## src/rtl/sample_read_sequencer_pkg.sv

```systemverilog
// -----------------------------------------------------------------------------
// CCHW -- shared definitions for the sample read sequencer.
//   state_t    : read-handshake FSM states (IDLE, ISSUE, WAIT_LOW)
//   DEF_IN_W   : default codec channel width
//   DEF_OUT_W  : default output sample width
// Optional build macro used by the top: SAMPLE_SATURATE_EN.
// -----------------------------------------------------------------------------
package CCHW;

  localparam int DEF_IN_W  = 24;
  localparam int DEF_OUT_W = 16;

  typedef enum logic [1:0] {
    IDLE     = 2'd0,
    ISSUE    = 2'd1,
    WAIT_LOW = 2'd2
  } state_t;

endpackage : CCHW

```

## src/rtl/sample_read_sequencer_fifo.sv

```systemverilog
// -----------------------------------------------------------------------------
// sample_fifo -- synchronous FIFO holding mixed samples for the consumer.
//   clk, rst      : clock, asynchronous active-low reset
//   push, wr_data : write request (caller guarantees room or a same-cycle pop)
//   pop           : read request; ignored while empty
//   rd_data       : head entry, zero while empty
//   level         : number of entries held
//   full          : level == DEPTH
// Pointers wrap naturally because DEPTH is a power of two.
// -----------------------------------------------------------------------------
module sample_fifo #(
  parameter int DEPTH = 4,
  parameter int W     = 16,
  localparam int AW   = $clog2(DEPTH),
  localparam int LW   = $clog2(DEPTH) + 1
) (
  input  logic          clk,
  input  logic          rst,
  input  logic          push,
  input  logic [W-1:0]  wr_data,
  input  logic          pop,
  output logic [W-1:0]  rd_data,
  output logic [LW-1:0] level,
  output logic          full
);

  localparam logic [LW-1:0] FULL_LVL = LW'(DEPTH);

  logic [W-1:0]  mem [DEPTH];
  logic [AW-1:0] wr_ptr;
  logic [AW-1:0] rd_ptr;
  logic          not_empty;
  logic          pop_ok;

  assign not_empty = (level != '0);
  assign full      = (level == FULL_LVL);
  assign pop_ok    = pop && not_empty;
  // Masking the head keeps smp_data at zero while empty without resetting storage.
  assign rd_data   = not_empty ? mem[rd_ptr] : '0;

  // NOTE: storage has no reset; only pointers and level are reset, which lets
  // the array map onto plain registers or RAM without a clear path.
  always_ff @(posedge clk) begin
    if (push) mem[wr_ptr] <= wr_data;
  end

  // NOTE: all sequential state uses non-blocking assignments so every
  // register samples pre-edge values regardless of process ordering.
  always_ff @(posedge clk or negedge rst) begin
    if (!rst) begin
      wr_ptr <= '0;
      rd_ptr <= '0;
      level  <= '0;
    end else begin
      if (push)   wr_ptr <= wr_ptr + 1'b1;
      if (pop_ok) rd_ptr <= rd_ptr + 1'b1;
      case ({push, pop_ok})
        2'b10:   level <= level + 1'b1;
        2'b01:   level <= level - 1'b1;
        default: level <= level;
      endcase
    end
  end

endmodule : sample_fifo

```

## src/rtl/sample_read_sequencer.sv

```systemverilog
// -----------------------------------------------------------------------------
// sample_read_sequencer -- reads stereo samples from a codec with a one-cycle
// strobe, mixes left+right into a mono sample and queues it for a consumer.
//   clk, rst         : clock, asynchronous active-low reset
//   codec_read_ready : codec has a sample pending (level, may stay high)
//   codec_left/right : signed IN_W-bit channels
//   codec_read       : one-cycle read strobe (high only in ISSUE)
//   smp_data/valid   : FIFO head and its valid flag
//   smp_ready        : consumer accepts smp_data
//   fifo_level       : entries held
//   overrun_count    : samples dropped because the FIFO was full (saturating)
// Build option: define SAMPLE_SATURATE_EN to clamp out-of-range samples
// instead of wrapping.
// Assumes IN_W > OUT_W.
// -----------------------------------------------------------------------------
module sample_read_sequencer #(
  parameter int DEPTH = 4,
  parameter int IN_W  = CCHW::DEF_IN_W,
  parameter int OUT_W = CCHW::DEF_OUT_W,
  localparam int LW   = $clog2(DEPTH) + 1
) (
  input  logic             clk,
  input  logic             rst,
  input  logic             codec_read_ready,
  input  logic [IN_W-1:0]  codec_left,
  input  logic [IN_W-1:0]  codec_right,
  output logic             codec_read,
  output logic [OUT_W-1:0] smp_data,
  output logic             smp_valid,
  input  logic             smp_ready,
  output logic [LW-1:0]    fifo_level,
  output logic [7:0]       overrun_count
);

  import CCHW::*;

  state_t state;
  state_t state_nxt;

  logic [IN_W:0]    sum;
  logic [OUT_W-1:0] sample_trunc;
  logic [OUT_W-1:0] sample;
  logic             unused_bits;
  logic             fifo_full;
  logic             pop;
  logic             issue;
  logic             push;
  logic             drop;

  // ---------------------------------------------------------------- FSM
  always_ff @(posedge clk or negedge rst) begin
    if (!rst) state <= IDLE;
    else      state <= state_nxt;
  end

  // NOTE: defaults first so every path assigns every output -- no latches.
  always_comb begin
    state_nxt  = state;
    codec_read = 1'b0;
    case (state)
      IDLE:     if (codec_read_ready) state_nxt = ISSUE;
      ISSUE: begin
        codec_read = 1'b1;
        state_nxt  = WAIT_LOW;
      end
      // Hold here until the level drops so a stuck-high ready gives one strobe.
      WAIT_LOW: if (!codec_read_ready) state_nxt = IDLE;
      default:  state_nxt = IDLE;
    endcase
  end

  // ---------------------------------------------------------------- mixing
  assign sum          = {codec_left[IN_W-1], codec_left} + {codec_right[IN_W-1], codec_right};
  assign sample_trunc = sum[IN_W-1 -: OUT_W];
  // Bits below the output slice and the extra sign bit are intentionally dropped.
  assign unused_bits  = ^{sum[IN_W], sum[IN_W-OUT_W-1:0]};

`ifdef SAMPLE_SATURATE_EN
  // The slice fits only if the extra sign bit agrees with the slice's MSB.
  always_comb begin
    sample = sample_trunc;
    if (sum[IN_W] != sum[IN_W-1])
      sample = sum[IN_W] ? {1'b1, {(OUT_W-1){1'b0}}} : {1'b0, {(OUT_W-1){1'b1}}};
  end
`else
  assign sample = sample_trunc;
`endif

  // ---------------------------------------------------------------- FIFO
  assign pop   = smp_valid && smp_ready;
  assign issue = (state == ISSUE);
  // A same-cycle pop frees a slot, so a full FIFO still accepts the push.
  assign push  = issue && (!fifo_full || pop);
  assign drop  = issue && fifo_full && !pop;

  sample_fifo #(
    .DEPTH (DEPTH),
    .W     (OUT_W)
  ) u_fifo (
    .clk     (clk),
    .rst     (rst),
    .push    (push),
    .wr_data (sample),
    .pop     (pop),
    .rd_data (smp_data),
    .level   (fifo_level),
    .full    (fifo_full)
  );

  assign smp_valid = (fifo_level != '0);

  // ---------------------------------------------------------------- overrun
  always_ff @(posedge clk or negedge rst) begin
    if (!rst)                                 overrun_count <= '0;
    else if (drop && (overrun_count != 8'hFF)) overrun_count <= overrun_count + 8'd1;
  end

endmodule : sample_read_sequencer

```

## config.mk

```make
export PLATFORM = ihp-sg13g2
export DESIGN_NAME = sample_read_sequencer
export DESIGN_NICKNAME = d
export VERILOG_FILES = /design/src/rtl/sample_read_sequencer_pkg.sv /design/src/rtl/sample_read_sequencer_fifo.sv /design/src/rtl/sample_read_sequencer.sv
export SDC_FILE = /design/constraint.sdc
export NUM_CORES = 1
export LEC_CHECK = 0
export ABC_AREA = 1
export BUFFER_PORTS_ARGS = -buffer_cell sg13g2_buf_4
export CAP_MARGIN = 15
export CORE_MARGIN = 24
export CORE_UTILIZATION = 30
export CTS_CLUSTER_SIZE = 7
export DETAILED_ROUTE_END_ITERATION = 7
export SLEW_MARGIN = 0
export SYNTH_ARGS = -nofsm -noshare
export SYNTH_HDL_FRONTEND = slang
export SYNTH_SLANG_ARGS = --single-unit
```

## constraint.sdc

```tcl
create_clock -name clk -period 2 [get_ports clk]
set_input_delay 0.4 -clock clk [delete_from_list [all_inputs] [get_ports clk]]
set_output_delay 0.4 -clock clk [all_outputs]
set_load 0.005 [all_outputs]
```

Word level (Yosys, flattened, before mapping)
Memories as Yosys holds them, arrays and structs flattened.
Index checks and enable logic that the tools add are counted.
W data, S select, Z words.
Word-level totals
  register bits: 17
  latch bits: 0
  bits in writable memories: 64
  ROM bits: 0
  bits of input ports: 52
  output and inout bits: 29
  logic and storage cells: 41
  memories: 1
Cells by class
  add/sub/neg operators: 6
  $mul: 0
  divide/modulo/power cells: 0
  $lt $le $gt $ge: 0
  eq/ne operators: 8
  shifts and indexed selects: 0
  muxes and demuxes: 8
  bitwise gates (word level): 0
  reductions and logical operators: 13
Memory list
  u_fifo.mem: words 4, bits a word 16, read ports 1, clocked after Yosys merged registers in 0, wr ports 1, RTL line sample_read_sequencer_fifo.sv:29  | logic [W-1:0] mem [DEPTH];
Operator list (count)
  $add A24 B24 Y24: 1
  $mux W16: 1
  $add A8 B1 Y8 const B: 1
  $ne A8 B8 Y1 const B: 1
  $logic_and A1 B1 Y1: 6
  $pmux W2 S3: 1
  $pmux W3 S2: 1
  $add A2 B1 Y2 const B: 2
  $eq A2 B1 Y1 const B: 2
  $eq A2 B2 Y1 const B: 2
  $mux W2: 2
  $ne A2 B2 Y1 const B: 2
  $add A3 B1 Y3 const B: 1
  $eq A3 B3 Y1 const B: 1
  $mux W1: 3
  $reduce_bool A3 Y1: 1
  $sub A3 B1 Y3 const B: 1
  $logic_not A1 Y1: 2
  $logic_not A2 Y1: 1
  $reduce_and A2 Y1: 1
  $reduce_bool A2 Y1: 1
  $logic_or A1 B1 Y1: 1

Depth between registers and ports, before layout
Gate-level depths: netlist (run 1).
  word-level depth: 6
  mapped depth: 27
  depth with buffers taken out: 27

Cells and area by module
A second synthesis (run 1) with hierarchy kept.
Unflattened totals
  cell total of the unflattened synthesis: 618
  area, all modules: 8614.8 um^2
By module, submodules not included
  sample_fifo: instances 1, cells each 389, area each 6232.5 um^2, sequential area each 3478.2 um^2
  sample_read_sequencer: instances 1, cells each 229, area each 2382.3 um^2, sequential area each 489.9 um^2

Worst setup path after synthesis (run 1)
OpenSTA, ideal clock, no wires.
  kind: input to register
  start point: input codec_right[0]
  end point: memory u_fifo.mem[0][15]
  library setup time: 117 ps
  arrival time: 1613 ps
  required time: 1883 ps
  path slack: 270 ps
  stages on the path: 26
  path buffers: 0
  cells stage by stage: nand2_2 > inv_2 > nand2_2 > nand2_2 > nand2_2 > nand2_2 > nand2_2 > nand2_2 > nand3_1 > nand2_2 > nand2_2 > nand2_2 > nand2_2 > nand2_2 > nand2_2 > nand2_2 > nand2_2 > nand2_2 > nand2_2 > nand2_2 > nand2_2 > nand2_2 > nand3_1 > nand3_1 > nand3_1 > nand2_1
On the way
  cells in the longest elaborated chain, start to end: 1
Ends and longest elaborated chain
  start, declared: RTL line sample_read_sequencer.sv:26  | input logic [IN_W-1:0] codec_right,
  $add A24 B24 Y24: RTL line sample_read_sequencer.sv:73  | assign sum = {codec_left[IN_W-1], codec_left} + {codec_right[IN_W-1], codec_right};
  end, declared: RTL line sample_read_sequencer_fifo.sv:29
Every way passes these cells.

Worst setup path after layout (run 1)
  start point: register u_fifo.rd_ptr[0]
  end point: output smp_data[7]
On the way
  cells in the longest elaborated chain, start to end: 2
Ends and longest elaborated chain
  start, declared: RTL line sample_read_sequencer_fifo.sv:31  | logic [AW-1:0] rd_ptr;
  start signal, assigned: RTL line sample_read_sequencer_fifo.sv:56  | if (pop_ok) rd_ptr <= rd_ptr + 1'b1;
  $mem_v2 Z4 W16
  $mux W16: RTL line sample_read_sequencer_fifo.sv:39  | assign rd_data = not_empty ? mem[rd_ptr] : '0;
  end, declared: RTL line sample_read_sequencer.sv:28  | output logic [OUT_W-1:0] smp_data,
Every way passes these cells.

==> results of run 1 <==
metal layers:
metal / share of wire, % / global-route usage (%) / wire, um / up-vias
Metal5: 0 / 0 / 0 / -
Metal2: 56 / 12.2 / 9080 / 1685
Metal4: 0.49 / 0 / 79 / 0
Metal3: 43 / 7.77 / 6960 / 27
Metal1: - / - / - / 2274
flip-flops by register name, indices dropped and copies added (netlist names):
name,flops
u_fifo.mem,64
u_fifo.level,3
u_fifo.rd_ptr,2
state,2
u_fifo.wr_ptr,2
overrun_count,8
cells by family (layout without fill, tap and decap cells):
| logic type | Yosys count | count (layout) | share of synthesized area (%) |
|---|---|---|---|
| DFF | 81 | 81 | 47.3 |
| buffers and inverters | 106 | 235 | 8.06 |
| xor gates and xnor gates | 28 | 28 | 4.84 |
| AOI/OAI and AO/OA | 155 | 155 | 16.9 |
| muxes | 2 | 2 | 0.432 |
| and+or+nand+nor | 226 | 226 | 22.5 |
| other | 1 | 64 | 0.0864 |
power breakdown:
part | total, W | internal [W] | switching (W)
combinational | 0.00211 | 0.000982 | 0.00113
clock | 0.00177 | 0.00122 | 0.000547
sequential | 0.00344 | 0.00319 | 0.000256
worst paths after layout:
path / startpoint / to / cells after the start
max: u_fifo.rd_ptr[0] / smp_data[7] / 7
min: state[1] / state[0] / 1
max reg2reg: u_fifo.level[0] / u_fifo.mem[3][3] / 10
min reg2reg: state[1] / state[0] / 1
max in group asynchronous: rst / overrun_count[4] / 2
min in group asynchronous: rst / state[1] / 1
cells in the final DEF, fill, tap and decap left out, types with 10 or more instances in the layout:
cell type / n
a21oi_1: 114
buf_1: 36
buf_16: 16
buf_4: 80
dfrbpq_1: 81
inv_1: 88
nand2_1: 61
nand2_2: 34
nand3_1: 22
nor2_1: 81
o21ai_1: 39
or2_1: 10
tiehi: 64
xnor2_1: 16
xor2_1: 12
worst register-to-register path, stage delays in order, from the launching register on:
cell	delay [ns]
dfrbpq_1	0.24
nor2_1	0.07
nand3_1	0.05
nand2_1	0.07
nor2_1	0.11
inv_1	0.09
nor2_2	0.18
buf_2	0.17
buf_2	0.13
nor2_1	0.05
a21oi_1	0.06
final cells by class:
cell class / instances / area, um^2 / area share, %
multi-input combinational: 411 / 3740 / 34.2
inverter: 82 / 470 / 4.29
clock inverter: 15 / 81.6 / 0.745
sequential: 81 / 3970 / 36.2
timing repair buffer: 121 / 1480 / 13.5
tie: 64 / 464 / 4.24
clock buffer: 17 / 749 / 6.84
through the flow:
stage | utilization (%) | TNS [ns] | hold slack, ns | worst slack [ns]
after CTS | 40.4 | 0 | 0.256 | 0.216
final | 40.4 | 0 | 0.266 | 0.253
after global routing | 40.4 | 0 | 0.255 | 0.0297
after floorplan | - | 0 | 0.244 | 0.270
after detailed placement | 37.3 | -0.197 | 0.263 | -0.0534
after global placement | 37.3 | -0.0154 | 0.261 | -0.00537
==> reports/metrics.cfg, run 1 <==
[critical_path]
critPathKind=flip-flop to primary output
crit_buf_inv=4
worstPathRequired_ns=1.60
critical_path.max_stage_delay_ns=0.22
cpLargestDelayFamily=buffers and inverters
cp_max_fo=8
crit_path_end_kind=primary output
slowest_stage=dfrbpq_1
regToRegSetupSlack_ns=0.64
path_cells=inv_1 -> buf_1 -> buf_2 -> a21oi_1 -> o21ai_1 -> a21oi_1 -> buf_4
arrival_ns=1.35
crit_top_cell=a21oi_1
start_kind=flip-flop

[route]
drt_first_pass_iters=4
drtAntennaViolNets=0
wl_per_cell_um=20.4
via_count=3986
vias_per_cell=5.04
drc=0
drt_iter0_markers=101
drt-total-wl_um=16100

[cts]
ctsHoldBuffers=0
clock-sinks=81
cts_tree=done
post-cts-setup-buffers=0
clockRootBuffer=buf_8
cts_max_level=4
insertion_delay_ns=0.29
cts_resized=0
clock_path_buffers=2
cts_buffers=17
cts.clk_slew.worst_paths_ns=0.03

[global_route]
antenna_found_initial=0
globalRouteOverflowTotal=0
track_usage_pct=4.87
grt_first_pass_wirelength_um=25800
grt_pass1_vias=4141
grt_max_degree=17

[timing]
slew_headroom_pct=87.9
finalHoldViolCount=0
max_freq_ghz=0.572
finalMaxSlewViolations=0
setup_viol=0
fin_skew_ns=0.00327
rsz0062_at_grt=false
fanout_violations=1
worst_pin_slew_ns=0.303
fin_crit_sh_pct=87.4
period_needed_ns=1.75

[logic_synthesis]
synth_top_area_cell=dfrbpq_1
ys_types=28
synth_common_cells=a21oi_1 (114), dfrbpq_1 (81), nor2_1 (81)
syn_inst=599
synthTopCellsByArea=dfrbpq_1 (47%), a21oi_1 (12%), nor2_1 (7.0%)
yosysTopAreaCellShare_pct=47.3
ys.flop_type=dfrbpq_1
postSynthAreaPerCell_um2=14.0
ys.warnings.count=1
yosysMostFrequentCell=a21oi_1
netlist_area_um2=8400
synth-seq-cells=81
ys_seq_area_share_pct=47.3

[floorplan]
taps=0
rows=43
start_util_pct=30.9
coreArea_um2=27200
die_area_um2=46300
die_x_um=215
ios=81
die_h_um=215

[layout]
area.growth.synth_to_final_pct=30.5
nNetsFinal=830
layout.cells.non_filler=791
drive_gt1_share_pct=19.5
num_antenna_cells=0
stdcell_area_um2=11000
fillCellCount=1746

[placement]
placed_area_um2=10100
placed_cells_incl_taps=759
globalplace.congestion=0.478
hpwl_um=13300
port_buffers=80

[status]
outcome=finished with violations
violations=max-fanout violations

[power]
ir_worst_vdd_v=0.00610
power_density_nw_per_um2=668
leakage_nw=1070
power_w=0.00732

[worst_hold_path]
hp-class=flip-flop to flip-flop

[job]
cap_violations=0

No activity file was read; power rests on OpenSTA's default activity.
==> run 2, diff against run 1 <==
- CORE_UTILIZATION: 30 -> 45
- PLACE_DENSITY: default -> 0.67
==> run 2 against run 1 <==
  * The flow still finishes with violations (max-fanout violations)
  * Register-to-register slack got worse by 0.25 ns
  * Via count increased by 1.4%
  * Cell count decreased by 0.63%
  * First-iteration DRC count rose by 56%
  * Highest routed layer is now Metal5
  * Clock power shrank 40%
  * Setup slack worse by 0.015 ns
  * Critical endpoint is now smp_data[4]
  * Critical path depth shrank 1
  * Die area shrank 26%
  * Sequential power barely moved
  * Fmax is 0.86% lower
  * Cell area is 3.7% lower
==> reports/metrics.cfg, run 2 (synthesis results as in run 1) <==
[status]
outcome=finished with violations
violations=max-fanout violations

[timing]
worst_pin_slew_ns=0.322  ; +0.0193 ns
rsz0062_at_grt=false
finalMaxSlewViolations=0  ; unchanged
fanout_violations=1  ; unchanged
fin_crit_sh_pct=88.1  ; +0.76 points
setup_viol=0  ; unchanged
max_freq_ghz=0.567  ; -0.86%
finalHoldViolCount=0  ; unchanged
period_needed_ns=1.76  ; +0.0151 ns
fin_skew_ns=0.00498  ; +0.00171 ns
slew_headroom_pct=87.2  ; -0.77 points

[critical_path]
start_kind=flip-flop
ff2ff_path_depth=10  ; unchanged
worstPathRequired_ns=1.60  ; about the same
rr_endpoint=u_fifo.mem[3][7]
cp_max_fo=7  ; -1
rr_startpoint=u_fifo.level[0]
critPathKind=flip-flop to primary output
arrival_ns=1.36  ; about the same
critPathCapture=smp_data[4]
crit_path_end_kind=primary output
critPathLaunch=u_fifo.level[0]
critical_path.max_stage_delay_ns=0.23  ; about the same
slowest_stage=dfrbpq_1
path_cells=nor2_1 -> inv_1 -> nor2_2 -> buf_1 -> a21oi_1 -> buf_4
regToRegSetupSlack_ns=0.39  ; -0.25 ns

[cts]
cts.clk_slew.worst_paths_ns=0.03  ; about the same
clock_path_buffers=2  ; unchanged
cts_buffers=17  ; unchanged
cts_tree=done
cts_max_level=4  ; unchanged
clock-sinks=81  ; unchanged
clockRootBuffer=buf_4
post-cts-setup-buffers=0  ; unchanged
insertion_delay_ns=0.33  ; +0.04 ns

[route]
vias_per_cell=5.14  ; +2.0%
drt_iter0_markers=158  ; +56%
wl_per_cell_um=19.8  ; -2.9%
drc=0  ; unchanged
drt-total-wl_um=15600  ; -3.5%
drt_first_pass_iters=4  ; unchanged
drtAntennaViolNets=0  ; unchanged
via_count=4040  ; +1.4%

[power]
power_density_nw_per_um2=626  ; -6.2%
leakage_nw=518  ; -52%
ir_worst_vdd_v=0.00773  ; +27%
power_w=0.00661  ; -9.7%

[layout]
largest_register_ff_count=64  ; unchanged
drive_gt1_share_pct=19.8  ; +0.38 points
final_common_cell=a21oi_1
stdcell_area_um2=10600  ; -3.7%
num_antenna_cells=0  ; unchanged
top_register=u_fifo.mem
mostFrequentLayoutCells=a21oi_1 (114), inv_1 (88), buf_4 (81), dfrbpq_1 (81), nor2_1 (80)
area.growth.synth_to_final_pct=25.7
largest_registers=u_fifo.mem: 64 flops, overrun_count: 8 flops, u_fifo.level: 3 flops
nNetsFinal=825  ; -0.60%

[global_route]
grt_max_degree=17  ; unchanged
grt_pass1_vias=4216  ; +1.8%
antenna_found_initial=0  ; unchanged
track_usage_pct=6.52  ; +1.6 points
globalRouteOverflowTotal=0  ; unchanged
grt_first_pass_wirelength_um=25800  ; about the same

[floorplan]
taps=0  ; unchanged
start_util_pct=46.5  ; +16 points
rows=35  ; -19%
die_area_um2=34100  ; -26%
die_h_um=185  ; -14%
ios=81  ; unchanged
die_x_um=185  ; -14%
coreArea_um2=18000  ; -34%

[placement]
placed_area_um2=10100  ; -0.48%
globalplace.congestion=0.507  ; +6.1%
hpwl_um=12700  ; -4.7%
port_buffers=80  ; unchanged

[worst_hold_path]
hp-class=input pin to flip-flop

[job]
cap_violations=0  ; unchanged

-- run 2: cell types whose count changed in the layout (fill, tap and decap cells not counted) --
cell	delta
buf_16	-16
buf_8	+14
buf_1	-6
buf_2	+2
buf_4	+1
nor2_1	-1
nor2_2	+1
-- run 2: metrics by stage --
step | setup WS (ns) | cells | hold WS, ns | setup TNS [ns] | utilization [%]
final | 0.238 | 786 | 0.237 | 0 | 58.5
after global routing | 0.0806 | 786 | 0.203 | 0 | 58.5
after CTS | 0.0916 | 786 | 0.217 | 0 | 58.5
after detailed placement | -0.0130 | 754 | 0.255 | -0.0321 | 55.9
after global placement | -0.0106 | 754 | 0.252 | -0.0241 | 55.9
after floorplan | 0.270 | 662 | 0.244 | 0 | -
-- run 2: how the worst min path moves through the flow --
stage / start / to / slack (ns) / cells past startpoint
2_1_floorplan: state[1] / state[0] / 0.24 / 1
3_3_place_gp: state[1] / state[0] / 0.25 / 1
3_5_place_dp: state[1] / state[0] / 0.25 / 1
4_1_cts: codec_read_ready / state[0] / 0.22 / 3
5_1_grt: codec_read_ready / state[0] / 0.20 / 3
6_report: codec_read_ready / state[0] / 0.24 / 3
-- run 2: area by class of cell --
cell class                      instances  area (um^2)
Inverter                               82          470
Timing Repair Buffer                  116         1430
Tie cell                               64          464
Sequential cell                        81         3970
Multi-Input combinational cell        411         3750
Clock buffer                           17          392
Clock inverter                         15         81.6
Fill cell                            1045         7480
-- run 2: worst max-delay path: cells and delay by family (launching register included) --
family	cells	cell delay (ns)
AND/OR/NAND/NOR	2	0.29
flip-flops	1	0.23
buffers and inverters	3	0.41
AO/OA/AOI/OAI	1	0.10
-- run 2: power by group --
part,switching [W],internal [W]
combinational,0.00112,0.000975
clock,0.000442,0.000625
sequential,0.000266,0.00318
total,0.00183,0.00478
-- run 2: routing by layer --
layer,global-route usage [%],routed length (um),up-vias,share of wire (%)
Metal1,-,-,2264,-
Metal2,15.9,8600,1738,55
Metal3,10.7,6760,36,43
Metal4,0,188,2,1.2
Metal5,0,6,-,0.039
-- run 2: repair_timing --
action / 4_1_cts / 5_1_grt
gates resized for setup: 0 / 1
hold buffers: 0 / 0
setup endpoints to repair: 0 / 11
==> run 3, diff against run 2 <==
- CORE_MARGIN: 24 -> 20
- GPL_ROUTABILITY_DRIVEN: default -> 0
- RECOVER_POWER: default -> 50
==> run 3 against run 2 <==
  * The flow still finishes with violations (max-fanout violations)
  * Non-clock buffer count unchanged
  * Combinational power about the same
  * Fmax shrank 3.3%
  * Via count is 0.17% lower
  * Die area is 8.5% lower
  * Critical endpoint is now smp_data[7]
==> reports/metrics.cfg, run 3 (synthesis results as in run 1) <==
[status]
outcome=finished with violations
violations=max-fanout violations

[layout]
drive_gt1_share_pct=17.8  ; -2.0 points
multiInputGateArea_um2=3720  ; -0.77%
area.growth.synth_to_final_pct=25.7  ; about the same
num_antenna_cells=0  ; unchanged
seqCellArea_um2=3970  ; about the same
top_register=u_fifo.mem
final_common_cell=a21oi_1
largest_register_ff_count=64  ; unchanged
fillCellCount=1045  ; unchanged
largest_registers=u_fifo.mem: 64 flops, overrun_count: 8 flops, u_fifo.level: 3 flops
mostFrequentLayoutCells=a21oi_1 (114), inv_1 (87), nor2_1 (82)
final_util_pct=58.5  ; about the same
nNetsFinal=825  ; unchanged
layout.cells.non_filler=786  ; unchanged

[floorplan]
coreArea_um2=18000  ; unchanged
rows=35  ; unchanged
ios=81  ; unchanged
start_util_pct=46.5  ; unchanged
taps=0  ; unchanged
die_x_um=177  ; -4.3%
die_h_um=177  ; -4.3%
die_area_um2=31200  ; -8.5%

[timing]
fin_skew_ns=0.00340  ; -0.00158 ns
rsz0062_at_grt=false
fanout_violations=1  ; unchanged
worst_pin_slew_ns=0.664  ; +0.342 ns
fin_crit_sh_pct=91.2  ; +3.0 points
period_needed_ns=1.82  ; +0.0609 ns
holdWs_ns=0.232  ; -0.00468 ns
finalHoldViolCount=0  ; unchanged
slew_headroom_pct=73.5  ; -14 points
finalWorstSetupSlack_ns=0.177  ; -0.0609 ns
finalMaxSlewViolations=0  ; unchanged
max_freq_ghz=0.549  ; -3.3%
setup_viol=0  ; unchanged

[route]
drt_iter0_markers=127  ; -20%
wl_metal4_um=160  ; -15%
drt-total-wl_um=15400  ; -0.73%
wl_per_cell_um=19.7  ; -0.73%
vias_per_cell=5.13  ; -0.17%
route.metal3.wl_um=6550  ; -3.2%
wl_metal2_um=8740  ; +1.6%
via_count=4033  ; -0.17%
drt_first_pass_iters=4  ; unchanged
drc=0  ; unchanged
drtAntennaViolNets=0  ; unchanged

[global_route]
grt_pass1_vias=4242  ; +0.62%
grt_max_degree=17  ; unchanged
antenna_found_initial=0  ; unchanged
globalRouteOverflowTotal=0  ; unchanged
grt_first_pass_wirelength_um=25800  ; +0.11%
track_usage_pct=7.15  ; +0.63 points

[cts]
cts_max_level=4  ; unchanged
post-cts-setup-buffers=0  ; unchanged
clockRootBuffer=buf_4
cts.clk_slew.worst_paths_ns=0.04  ; about the same
cts_tree=done
cts_buffers=17  ; unchanged
clock-sinks=81  ; unchanged
clock_path_buffers=2  ; unchanged
insertion_delay_ns=0.33  ; about the same

[critical_path]
path_cells=buf_1 -> inv_1 -> buf_1 -> a21oi_1 -> o21ai_1 -> a21oi_1 -> buf_4
critPathKind=flip-flop to primary output
slowest_stage=dfrbpq_1
cp_max_fo=8  ; +1
regToRegSetupSlack_ns=0.31  ; -0.08 ns
start_kind=flip-flop
rr_startpoint=u_fifo.level[0]
critPathLaunch=u_fifo.rd_ptr[1]
critical_path.max_stage_delay_ns=0.21  ; -0.02 ns
cpLargestDelayFamily=buffers and inverters
crit_path_end_kind=primary output
worstPathRequired_ns=1.60  ; about the same
crit_buf_inv=4  ; +1
arrival_ns=1.42  ; +0.06 ns

[job]
cap_violations=0  ; unchanged

[worst_hold_path]
hold_start=codec_read_ready
hp-class=input pin to flip-flop

[power]
power_density_nw_per_um2=625  ; -0.19%
power.switching_w=0.00181  ; -0.95%
power_w=0.00660  ; -0.22%
internal_power_w=0.00479  ; about the same
ir_worst_vdd_v=0.00801  ; +3.6%
pwr-share-clk_pct=16.2  ; about the same
leakage_nw=518  ; -0.16%
p_sw_share_pct=27.5  ; -0.20 points
combPwrFrac_pct=31.5  ; -0.2 points
sequentialPowerShare_pct=52.2  ; about the same

[placement]
port_buffers=80  ; unchanged
hpwl_um=12400  ; -2.2%
placed_cells_incl_taps=754  ; unchanged
dpl_worst_slack_ns=-0.0343  ; -0.0214 ns

## run 3: changes by cell type in the layout (fill, tap and decap cells not counted), moves of 3 or more
| cell | delta |
|---|---|
| dlygate4sd2_1 | +12 |
| nor3_2 | -3 |
| buf_4 | -13 |
| nor3_1 | +3 |
## run 3: stage by stage
stage	cell area, um^2	TNS, ns
after global routing	10600	0
after floorplan	8850	0
after CTS	10600	0
final	10600	0
after detailed placement	10100	-0.128
after global placement	10100	-0.101
## run 3: cell type report
type	count	area share, %
Clock buffer	17	3.71
Clock inverter	15	0.774
Inverter	82	4.47
Multi-Input combinational cell	411	35.2
Sequential cell	81	37.6
Tie cell	64	4.40
Timing Repair Buffer	116	13.8
## run 3: worst paths after layout
check / to / cells after the start
setup reg to reg: u_fifo.mem[0][10] / 8
max in group asynchronous: overrun_count[2] / 2
setup / recovery: smp_data[7] / 7
hold reg to reg: state[0] / 1
hold / removal: state[0] / 3
min in group asynchronous: overrun_count[0] / 1
## run 3: routing by layer
metal,global-route usage [%],part of all wire [%],up-vias
Metal1,-,-,2262
Metal3,11.1,42,32
Metal4,0,1.0,0
Metal5,0,0,-
Metal2,18.4,57,1739
## run 3: timing repair
item                                    in CTS  in global routing
resized for setup                            0                  3
hold buffers                                 0                  0
endpoints found under the setup margin       0                 11
## run 3: worst reg2reg max path: stages (launching register included)
cell,delay (ns)
dfrbpq_1,0.24
nor2_1,0.08
nand3_1,0.06
nand2_1,0.15
nor3_1,0.56
buf_8,0.22
buf_2,0.13
nor2_1,0.05
a21oi_1,0.07
## run 3: power by group through the flow
stage	clock network (W)	registers, W	logic, W
after global placement	0	0.00345	0.00207
after detailed placement	0	0.00348	0.00212
after global routing	0.00117	0.00350	0.00239
final	0.00107	0.00345	0.00208
after floorplan	0	0.00339	0.00123
after CTS	0.00110	0.00345	0.00214
